`config.mk`:
```
export PLATFORM = ihp-sg13g2
export DESIGN_NAME = div_multicycle
export DESIGN_NICKNAME = d
export VERILOG_FILES = /design/src/rtl/div_multicycle.sv
export SDC_FILE = /design/constraint.sdc
export NUM_CORES = 1
export LEC_CHECK = 0
export ABC_CLOCK_PERIOD_IN_PS = 5300
export BUFFER_PORTS_ARGS = -buffer_cell sg13g2_buf_2
export CAP_MARGIN = 10
export CORE_MARGIN = 25
export CORE_UTILIZATION = 61
export CTS_CLUSTER_SIZE = 6
export DETAILED_ROUTE_END_ITERATION = 6
export GPL_ROUTABILITY_DRIVEN = 0
export PLACE_DENSITY = 0.82
export SLEW_MARGIN = 20
export SYNTH_ARGS = -nofsm -noshare
export SYNTH_HDL_FRONTEND = slang
export SYNTH_SLANG_ARGS = --single-unit
```
`constraint.sdc`:
```
create_clock -name clk -period 5.3 [get_ports clk]
set_input_delay 0.53 -clock clk [delete_from_list [all_inputs] [get_ports clk]]
set_output_delay 0.53 -clock clk [all_outputs]
set_load 0.05 [all_outputs]
```
`src/rtl/div_multicycle.sv`:
```
// div_multicycle: radix-2 restoring divider, one quotient bit per clock, signed/unsigned, busy/done handshake
module div_multicycle #(
    parameter int WIDTH = 32
) (
    input  logic             clk,
    input  logic             reset,
    input  logic             start,
    input  logic             is_signed,
    input  logic [WIDTH-1:0] dividendo,
    input  logic [WIDTH-1:0] divisor,
    output logic             busy,
    output logic             done,
    output logic             divzero,
    output logic [WIDTH-1:0] Hi,
    output logic [WIDTH-1:0] Lo
);
    localparam int CW = $clog2(WIDTH + 1);
    typedef enum logic [1:0] {IDLE, RUN, FIX} state_t;
    state_t           state_q, state_d;
    logic [CW-1:0]    cnt_q, cnt_d;
    logic [WIDTH-1:0] rem_q, rem_d, quo_q, quo_d, dvs_q, dvs_d, hi_q, hi_d, lo_q, lo_d;
    logic             qneg_q, qneg_d, rneg_q, rneg_d, busy_q, busy_d, done_q, done_d;
    logic             divzero_q, divzero_d, dzp_q, dzp_d;
    logic [WIDTH:0]   shifted, diff;
    logic [WIDTH-1:0] mag_a, mag_b;
    always_comb begin
        state_d   = state_q;
        cnt_d     = cnt_q;
        rem_d     = rem_q;
        quo_d     = quo_q;
        dvs_d     = dvs_q;
        qneg_d    = qneg_q;
        rneg_d    = rneg_q;
        busy_d    = busy_q;
        divzero_d = divzero_q;
        hi_d      = hi_q;
        lo_d      = lo_q;
        dzp_d     = 1'b0;
        done_d    = dzp_q;
        mag_a     = (is_signed && dividendo[WIDTH-1]) ? -dividendo : dividendo;
        mag_b     = (is_signed && divisor[WIDTH-1]) ? -divisor : divisor;
        shifted   = {rem_q, quo_q[WIDTH-1]};
        diff      = shifted - {1'b0, dvs_q};
        case (state_q)
            IDLE: if (start) begin
                qneg_d = is_signed & (dividendo[WIDTH-1] ^ divisor[WIDTH-1]);
                rneg_d = is_signed & dividendo[WIDTH-1];
                quo_d  = mag_a;
                dvs_d  = mag_b;
                rem_d  = '0;
                if (divisor == '0) begin
                    divzero_d = 1'b1;
                    dzp_d     = 1'b1;
                end else begin
                    divzero_d = 1'b0;
                    busy_d    = 1'b1;
                    cnt_d     = CW'(WIDTH);
                    state_d   = RUN;
                end
            end
            RUN: begin
                // a borrow out of the trial subtraction means restore and shift in 0
                rem_d = diff[WIDTH] ? shifted[WIDTH-1:0] : diff[WIDTH-1:0];
                quo_d = {quo_q[WIDTH-2:0], ~diff[WIDTH]};
                cnt_d = cnt_q - CW'(1);
                if (cnt_q == CW'(1)) state_d = FIX;
            end
            FIX: begin
                lo_d    = qneg_q ? -quo_q : quo_q;
                hi_d    = rneg_q ? -rem_q : rem_q;
                busy_d  = 1'b0;
                done_d  = 1'b1;
                state_d = IDLE;
            end
            default: state_d = IDLE;
        endcase
    end
    always_ff @(posedge clk) begin
        if (!reset) begin
            state_q   <= IDLE;
            cnt_q     <= '0;
            rem_q     <= '0;
            quo_q     <= '0;
            dvs_q     <= '0;
            qneg_q    <= 1'b0;
            rneg_q    <= 1'b0;
            busy_q    <= 1'b0;
            done_q    <= 1'b0;
            divzero_q <= 1'b0;
            dzp_q     <= 1'b0;
            hi_q      <= '0;
            lo_q      <= '0;
        end else begin
            state_q   <= state_d;
            cnt_q     <= cnt_d;
            rem_q     <= rem_d;
            quo_q     <= quo_d;
            dvs_q     <= dvs_d;
            qneg_q    <= qneg_d;
            rneg_q    <= rneg_d;
            busy_q    <= busy_d;
            done_q    <= done_d;
            divzero_q <= divzero_d;
            dzp_q     <= dzp_d;
            hi_q      <= hi_d;
            lo_q      <= lo_d;
        end
    end
    assign busy    = busy_q;
    assign done    = done_q;
    assign divzero = divzero_q;
    assign Hi      = hi_q;
    assign Lo      = lo_q;
endmodule
```
==> qor.yml, run 1 <==
pwr-share-comb: 0.105
rsz0062_at_grt: "no"
drv_slew: 0
ys.flop_type: "dfrbpq_1"
status: "complete, but fails checks"
drive_gt1_frac: 0.102
hpwl_um: 38000
fmax_mhz: 333
wirelength_um: 47300
p_leak_nw: 718
setup_viol: 0
intPower_mw: 2.90
tapCellCount: 0
globalRouteTotalUtil: 0.109
wl_per_cell_um: 24.5
postCtsHoldBufs: 0
required_ns: 5.55
synth_comb_area_leader: "simple AND/OR/NAND/NOR gates"
holdWs_ns: 0.288
numCtsBuffers: 49
arrival_ns: 3.25
hold_viol: 0
synth_top_area_share: 0.391
numPortBuffers: 134
cts_max_level: 5
insertion_delay_ns: 0.38
power_frac_seq: 0.525
synthTopCellsByArea: "dfrbpq_1 39%, xnor2_1 9.4%, nor2_1 8.0%"
drv_fanout: 1
die_w_um: 239
crit_start: "rem_q[8]$_SDFFE_PN0P_"
r2r-start: "rem_q[8]$_SDFFE_PN0P_"
p_sw_frac: 0.202
antenna_found_initial: 0
wl_metal4_um: 1440
rows: 49
yosys.area.top_type: "dfrbpq_1"
wl_metal2_um: 23100
cts_post_setup_buffers_inserted: 0
slowest_stage: "a221oi_1"
grt_overflow: 0
die_h_um: 239
ys_types: 34
ys_seq_area_frac: 0.391
drc: 0
die_area_mm2: 0.0572
violations: "fanout limit"
synth-compound-area-share: 0.136
diodes: 0
cts_root_buf: "buf_8"
muxShareOfSynthArea: 0.000832
vias: 11500
max-cap-violations: 0
cts_sinks: 174
route.metal3.wl_um: 22800
cp-start-kind: "register"
relSlewSlack: 0.822
setup_tns_ns: 0
fillers: 1691
min-delay-start: "Lo[31]$_SDFFE_PN0P_"
finalCriticalPeriod_ns: 3.00
cts_tree: "done"
drt_first_pass_iters: 5
cp_slowest_stage_delay_ns: 0.31
crit_family: "simple AND/OR/NAND/NOR gates"
crit_type: "register to register"
synth.avg_cell_area_um2: 13.7
ctsResizeCount: 0
fin_skew_ns: 0.0177
viasPerCell: 5.92
clkPwrFrac: 0.370
grt_pass1_vias: 11500
cts_max_path_buffers: 3
synthSimpleGateAreaFrac: 0.284
fin_nets: 1991
syn_inst: 1594
hold_path_class: "register to register"
grt_max_degree: 17
drt_iter0_drc: 788
initial_utilization: 0.624
crit_path_end_kind: "register"
worst_slew_pin_slew_ns: 0.447
layout.cells.most_common: "nor2_1"
grt_first_pass_wirelength_um: 74600
clk_pin_slew_ns: 0.03
ios: 135
core_mm2: 0.0349
cp_num_buf_inv: 2
vdd_drop_max_v: 0.00373
ys_ff_latch: 174
fin_crit_sh: 0.566
p_sw_mw: 0.736
syn_area_mm2: 0.0218
final_cell_mix: "241 x nor2_1, 174 x dfrbpq_1, 174 x tiehi"
path_max_fanout: 8
ant_nets: 0
powerDensity_mw_per_mm2: 142
syn2layout_area_growth_pct: 17.2
yosysWarningCount: 1
crit_chain: "xor2_1 > nor4_2 > nand4_1 > nor3_1 > or4_1 > a21o_1 > a221oi_1 > or3_1 > a221oi_1 > buf_1 > buf_1 > nor4_1 > xnor2_1 > o21ai_1"
synth_xor_area_frac: 0.118
==> per-layer routing <==
| layer | share of wire | track usage | vias up |
|---|---|---|---|
| Metal2 | 0.49 | 0.255 | 5214 |
| Metal3 | 0.48 | 0.186 | 269 |
| Metal5 | 0.0011 | 0 | - |
| Metal4 | 0.030 | 0.000829 | 11 |
| Metal1 | - | - | 5962 |
==> tightest hold or removal path, cell delays in order, from the launching register on <==
cell and delay (ns):
dfrbpq_1 0.17, nand3_1 0.04, o21ai_1 0.04
==> power groups by stage <==
| stage | Clock (mW) | Combinational (mW) | Sequential (mW) |
|---|---|---|---|
| 3_3_place_gp | 0 | 0.361 | 1.92 |
| 4_1_cts | 1.35 | 0.375 | 1.91 |
| 5_1_grt | 1.41 | 0.424 | 1.92 |
| 3_5_place_dp | 0 | 0.371 | 1.92 |
| 6_report | 1.35 | 0.383 | 1.91 |
| 2_1_floorplan | 0 | 0.284 | 1.90 |
==> final timing paths <==
check	end	slack (ns)	cells past startpoint
max	rem_q[5]$_SDFFE_PN0P_	2.30	14
min	Lo[31]$_SDFFE_PN0P_	0.29	2
max reg2reg	rem_q[5]$_SDFFE_PN0P_	2.30	14
min reg2reg	Lo[31]$_SDFFE_PN0P_	0.29	2
==> sequential cells by signal (all words and copies together), names as in the netlist, 2 cells and up <==
| signal | flops |
|---|---|
| Hi | 32 |
| Lo | 32 |
| cnt_q | 6 |
| dvs_q | 32 |
| quo_q | 32 |
| rem_q | 32 |
| state_q | 2 |
==> Yosys cell counts (all sizes together), types with 22 or more instances <==
master	n
nor4	51
o21ai	146
nand2	154
inv	76
nand3	22
a21oi	120
nor2	241
a221oi	22
xor2	36
nor2b	26
xnor2	142
nand2b	37
buf	141
nor3	107
dfrbpq	174
==> final cells by class <==
type | instances | area (um^2) | share of cell area
timing repair buffer | 246 | 2030 | 0.0793
multi-input combinational | 1202 | 11800 | 0.460
sequential | 174 | 8520 | 0.333
inverter | 76 | 414 | 0.0162
clock inverter | 14 | 76.2 | 0.00298
clock buffer | 49 | 1500 | 0.0588
tie | 174 | 1260 | 0.0494
==> through the flow <==
step           utilization  cell area (um^2)  worst slack, ns  total power, mW  std cells
2_1_floorplan            -             23100             2.73             2.18       1767
4_1_cts              0.732             25600             2.41             3.63       1935
6_report             0.732             25600             2.30             3.64       1935
5_1_grt              0.732             25600             2.02             3.75       1935
3_5_place_dp         0.687             24000             2.35             2.29       1872
3_3_place_gp         0.687             24000             2.43             2.28       1872
==> cell families (layout without fill, tap and decap cells) <==
group                     after synthesis  after routing
and+or+nand+nor                       715            715
AOI/OAI and AO/OA                     308            308
buffers and inverters                 217            385
xor gates and xnor gates              178            178
DFF                                   174            174
other                                   1            174
muxes                                   1              1
(Power assumes the default switching activity.)
==> run 2, diff against run 1 <==
--- a/config.mk
+++ b/config.mk
@@ -5,15 +5,15 @@
 export SDC_FILE = /design/constraint.sdc
 export NUM_CORES = 1
 export LEC_CHECK = 0
-export ABC_CLOCK_PERIOD_IN_PS = 5300
+export ABC_CLOCK_PERIOD_IN_PS = 2700
 export BUFFER_PORTS_ARGS = -buffer_cell sg13g2_buf_2
 export CAP_MARGIN = 10
 export CORE_MARGIN = 25
-export CORE_UTILIZATION = 61
+export CORE_UTILIZATION = 55
 export CTS_CLUSTER_SIZE = 6
 export DETAILED_ROUTE_END_ITERATION = 6
 export GPL_ROUTABILITY_DRIVEN = 0
-export PLACE_DENSITY = 0.82
+export PLACE_DENSITY = 0.77
 export SLEW_MARGIN = 20
 export SYNTH_ARGS = -nofsm -noshare
 export SYNTH_HDL_FRONTEND = slang
==> constraint.sdc (replaced) <==
create_clock -name clk -period 2.7 [get_ports clk]
set_input_delay 0.27 -clock clk [delete_from_list [all_inputs] [get_ports clk]]
set_output_delay 0.27 -clock clk [all_outputs]
set_load 0.05 [all_outputs]
==> run 2 against run 1 <==
The run still ends with fanout limit unresolved. Worst setup slack worse by 2.1 ns. Clock skew increased by 0.0034 ns. First-iteration DRC count fell by 13%. Clock-buffer cell count stayed put.
==> qor.yml, run 2 (synthesis gave the netlist of run 1 again) <==
fillers: 1987
fin_skew_ns: 0.0211
r2r-start: "quo_q[0]$_SDFFE_PN0P_"
numPortBuffers: 134
clk_pin_slew_ns: 0.03
globalRouteTotalUtil: 0.103
cts_max_path_buffers: 3
postCtsHoldBufs: 0
syn2layout_area_growth_pct: 18.5
antenna_found_initial: 0
min-delay-start: "divisor[0]"
vias: 11500
cp-start-kind: "register"
cp_num_buf_inv: 2
utilization: 0.663
fin_crit_sh: 0.938
drv_fanout: 1
post-place-ws_ns: -0.0451
viasPerCell: 5.83
path_max_fanout: 7
vdd_drop_max_v: 0.00579
grt_overflow: 0
die_w_um: 249
core_mm2: 0.0390
fmax_mhz: 395
hold_path_class: "primary input to register"
initial_utilization: 0.560
p_leak_nw: 956
final_cell_mix: "241 x nor2_1, 174 x dfrbpq_1, 174 x tiehi"
grt_max_degree: 17
cts_max_level: 5
tapCellCount: 0
slowest_stage: "or4_1"
r2r_end: "Lo[31]$_SDFFE_PN0P_"
crit_family: "simple AND/OR/NAND/NOR gates"
required_ns: 2.96
drc: 0
whs_path_depth: 3
ios: 135
grt_pass1_vias: 11600
drv_slew: 0
relSlewSlack: 0.810
min_to: "dvs_q[0]$_SDFFE_PN0P_"
status: "complete, but fails checks"
drt_first_pass_iters: 4
rrSetupSlack_ns: 0.17
setup_viol: 0
rows: 52
hold_viol: 0
rsz0062_at_grt: "no"
insertion_delay_ns: 0.38
wirelength_um: 48200
ant_nets: 0
numCtsBuffers: 49
grt_first_pass_wirelength_um: 75900
worst_slew_pin_slew_ns: 0.477
layout.cells.most_common: "nor2_1"
fin_nets: 2021
crit_path_frequent_cell: "nor4_2"
wl_per_cell_um: 24.6
cts_tree: "done"
timing.final.ws_setup_ns: 0.168
cp_slowest_stage_delay_ns: 0.28
cts_sinks: 174
finalCriticalPeriod_ns: 2.53
crit_path_end_kind: "register"
drive_gt1_frac: 0.106
arrival_ns: 2.79
crit_chain: "or4_1 > nor4_2 > nand4_1 > buf_2 > nor4_2 > nand3_1 > nor4_2 > nand4_1 > buf_2 > or3_2 > or3_1 > o21ai_1 > xor2_1 > o21ai_1"
cts_root_buf: "buf_8"
drt_iter0_drc: 687
die_h_um: 249
rr_worst_depth: 14
holdWs_ns: 0.139
hpwl_um: 38900
max-cap-violations: 0
die_area_mm2: 0.0621
violations: "fanout limit"
total_power_mw: 7.14
powerDensity_mw_per_mm2: 276
crit_type: "register to register"
diodes: 0
run 2: changes by cell type in the layout (fill, tap and decap cells not counted):
cell,previous run,this run
buf_4,0,3
nor3_1,105,104
buf_8,33,34
buf_2,134,139
nor3_2,2,3
buf_1,112,133
run 2: worst max path at each step:
stage                     cells past startpoint               endpoint  slack (ns)                   from
after floorplan                              15  cnt_q[2]$_SDFFE_PN0P_        0.39             divisor[0]
after global placement                       13  cnt_q[2]$_SDFFE_PN0P_        0.02             divisor[0]
after detailed placement                     13  cnt_q[2]$_SDFFE_PN0P_       -0.05             divisor[0]
after CTS                                    12    Lo[31]$_SDFFE_PN0P_        0.06  quo_q[0]$_SDFFE_PN0P_
after global routing                         14    Lo[31]$_SDFFE_PN0P_        0.01  quo_q[0]$_SDFFE_PN0P_
final                                        14    Lo[31]$_SDFFE_PN0P_        0.17  quo_q[0]$_SDFFE_PN0P_
run 2: power by group:
part / total (mW) / switching (mW) / internal [mW]
clock: 2.63 / 0.856 / 1.77
combinational: 0.761 / 0.469 / 0.292
sequential: 3.75 / 0.107 / 3.64
total: 7.14 / 1.43 / 5.70
run 2: area by class of cell:
type / instances / area (um^2) / share of cell area
inverter: 76 / 414 / 0.0160
clock inverter: 14 / 76.2 / 0.00295
sequential: 174 / 8520 / 0.330
clock buffer: 49 / 1500 / 0.0582
timing repair buffer: 276 / 2290 / 0.0887
multi-input combinational: 1202 / 11800 / 0.455
tie: 174 / 1260 / 0.0489
run 2: worst register-to-register path: stages (launching register included):
cell,delay (ns)
dfrbpq_1,0.23
or4_1,0.28
nor4_2,0.15
nand4_1,0.13
buf_2,0.13
nor4_2,0.16
nand3_1,0.23
nor4_2,0.22
nand4_1,0.15
buf_2,0.12
or3_2,0.17
or3_1,0.15
o21ai_1,0.11
xor2_1,0.13
o21ai_1,0.06
run 2: layer usage:
metal / track usage / up-vias / routed length (um) / part of all wire
Metal1: - / 6014 / - / -
Metal2: 0.237 / 5174 / 23500 / 0.49
Metal3: 0.178 / 268 / 22900 / 0.48
Metal4: 0.00448 / 0 / 1770 / 0.037
Metal5: 0 / - / 0 / 0
run 2: repair_timing:
action	4_1_cts	5_1_grt
resized for setup	0	1
hold endpoints to repair	0	0
setup endpoints to repair	0	11
setup buffers	0	6
run 2: metrics by stage:
| step | cell area, um^2 | std cells | setup TNS [ns] |
|---|---|---|---|
| after CTS | 25800 | 1959 | 0 |
| after floorplan | 23100 | 1767 | 0 |
| after global placement | 24200 | 1896 | 0 |
| final | 25800 | 1965 | 0 |
| after detailed placement | 24200 | 1896 | -0.0649 |
| after global routing | 25800 | 1965 | 0 |
==> run 3, diff against run 2 <==
--- a/config.mk
+++ b/config.mk
@@ -5,11 +5,12 @@
 export SDC_FILE = /design/constraint.sdc
 export NUM_CORES = 1
 export LEC_CHECK = 0
+export ABC_AREA = 1
 export ABC_CLOCK_PERIOD_IN_PS = 2700
 export BUFFER_PORTS_ARGS = -buffer_cell sg13g2_buf_2
 export CAP_MARGIN = 10
 export CORE_MARGIN = 25
-export CORE_UTILIZATION = 55
+export CORE_UTILIZATION = 54
 export CTS_CLUSTER_SIZE = 6
 export DETAILED_ROUTE_END_ITERATION = 6
 export GPL_ROUTABILITY_DRIVEN = 0
==> run 3 against run 2 <==
The flow finishes with violations (fanout limit, setup timing). Critical path depth is 27 higher. Utilization is 12 points higher. Total power is 41% higher. First-iteration DRC count is 120% higher. Largest cell class unchanged.
==> qor.yml, run 3 <==
cts_max_level: 5
fin_skew_ns: 0.0114
grt_first_pass_wirelength_um: 90700
cts_root_buf: "buf_8"
powerDensity_mw_per_mm2: 343
die_w_um: 244
worst_slew_pin_slew_ns: 0.379
finalCriticalPeriod_ns: 3.66
cp_slowest_stage_delay_ns: 0.18
syn_inst: 1478
max-cap-violations: 0
wl_per_cell_um: 27.7
ys_seq_area_frac: 0.418
final_cell_mix: "566 x buf_1, 196 x nand2_1, 174 x tiehi"
viasPerCell: 6.12
p_leak_nw: 734
rows: 51
stdcell_count: 2379
wirelength_um: 66000
cts_sinks: 174
dpl.cell_count: 1964
grt_pass1_vias: 13200
drv_fanout: 1
synth_top_area_share: 0.418
vias: 14600
yosys.area.top_type: "dfrbpq_1"
numCtsBuffers: 49
ys_types: 34
path_max_fanout: 4
fmax_mhz: 273
status: "complete, but fails checks"
violations: "fanout limit, setup timing"
utilization: 0.787
synth_common_cells: "238 x nand2_1, 181 x a21oi_1, 174 x dfrbpq_1"
synth.avg_cell_area_um2: 13.8
relSlewSlack: 0.849
ant_nets: 0
setup_tns_ns: -27.79
ys_ff_latch: 174
syn_area_mm2: 0.0204
insertion_delay_ns: 0.38
tapCellCount: 0
postCtsHoldBufs: 0
timing.final.ws_setup_ns: -0.959
die_h_um: 244
yosysWarningCount: 1
fin_crit_sh: 1.36
clk_pin_slew_ns: 0.03
setup_viol: 71
initial_utilization: 0.546
drt_first_pass_iters: 5
cp-start-kind: "register"
cts_max_path_buffers: 3
ios: 135
rsz0062_at_grt: "yes"
crit_path_end_kind: "register"
required_ns: 2.94
antenna_found_initial: 0
crit_type: "register to register"
ys.flop_type: "dfrbpq_1"
cts_tree: "done"
fin_nets: 2435
syn2layout_area_growth_pct: 44.2
drt_iter0_drc: 1480
die_area_mm2: 0.0597
grt_overflow: 0
vdd_drop_max_v: 0.0111
layout.cells.most_common: "buf_1"
crit_path_frequent_cell: "buf_1"
drv_slew: 0
synthTopCellsByArea: "dfrbpq_1 42%, nand2_1 8.5%, a21oi_1 8.0%"
core_mm2: 0.0374
globalRouteTotalUtil: 0.131
drc: 0
hold_viol: 0
hold_path_class: "primary input to register"
arrival_ns: 3.90
numPortBuffers: 134
synth.most_common_cell: "nand2_1"
slowest_stage: "dfrbpq_1"
hpwl_um: 36600
grt_max_degree: 17
drive_gt1_frac: 0.210
diodes: 0
==> run 3: cell types whose count changed in the layout (fill, tap and decap cells not counted), sizes merged, moves of 62 or more <==
cell / before / now
a22oi: 10 / 93
a21oi: 120 / 182
inv: 90 / 158
buf: 325 / 799
nand2: 154 / 252
nor3: 107 / 18
==> run 3: metal layers <==
| layer | vias to the layer above | wire [um] | global-route usage |
|---|---|---|---|
| Metal4 | 18 | 9490 | 0.0256 |
| Metal5 | - | 50 | 0.000351 |
| Metal2 | 6691 | 31000 | 0.333 |
| Metal1 | 6620 | - | - |
| Metal3 | 1230 | 25400 | 0.184 |
==> run 3: worst max-delay path: cells and delay by family (launching register included) <==
kind / cells / cell delay (ns)
buffers and inverters: 24 / 1.70
and+or+nand+nor: 15 / 1.43
DFF: 1 / 0.18
xor gates and xnor gates: 1 / 0.10
AOI/OAI and AO/OA: 1 / 0.10
==> run 3: final timing paths <==
| path | start | end | slack [ns] | cells past startpoint |
|---|---|---|---|---|
| max | rem_q[0]$_SDFFE_PN0P_ | Hi[19]$_SDFFE_PN0P_ | -0.96 | 41 |
| max reg2reg | rem_q[0]$_SDFFE_PN0P_ | Hi[19]$_SDFFE_PN0P_ | -0.96 | 41 |
| min reg2reg | Hi[14]$_SDFFE_PN0P_ | Hi[14]$_SDFFE_PN0P_ | 0.30 | 2 |
| min | divisor[24] | dvs_q[24]$_SDFFE_PN0P_ | 0.12 | 3 |
==> run 3: area by class of cell <==
cell class	instances	area, um^2
clock buffer	49	1500
clock inverter	14	76.2
fill	1471	7950
inverter	144	900
multi-input combinational	1074	10800
sequential	174	8530
tie	174	1260
timing repair buffer	750	6320
==> run 3: cell families (layout without fill, tap and decap cells) <==
kind of cell,Yosys count,count (layout),synth area share
xor gates and xnor gates,123,123,0.0875
other,1,174,0.000356
DFF,174,174,0.418
buffers and inverters,229,957,0.0829
AOI/OAI and AO/OA,386,386,0.181
and+or+nand+nor,565,565,0.230
==> run 3: what timing repair did <==
item,in CTS,in global routing
resized for setup,113,125
setup buffers,295,158
setup endpoints to repair,52,79
endpoints found under the hold margin,0,0
pin swaps,45,79
gates cloned,0,0
==> run 3: power by group <==
group / switching (mW) / internal [mW]
combinational: 1.89 / 1.55
clock: 0.914 / 1.78
sequential: 0.178 / 3.79
total: 2.98 / 7.11
==> run 3: metrics by stage <==
step	power, mW	setup slack, ns	area [um^2]	hold slack (ns)
after detailed placement	5.92	-0.478	24100	0.279
final	10.1	-0.959	29400	0.123
after CTS	9.35	-0.249	28400	0.108
after floorplan	5.26	-0.110	21700	0.265
after global placement	5.86	-0.407	24100	0.287
after global routing	10.4	-1.12	29400	0.118
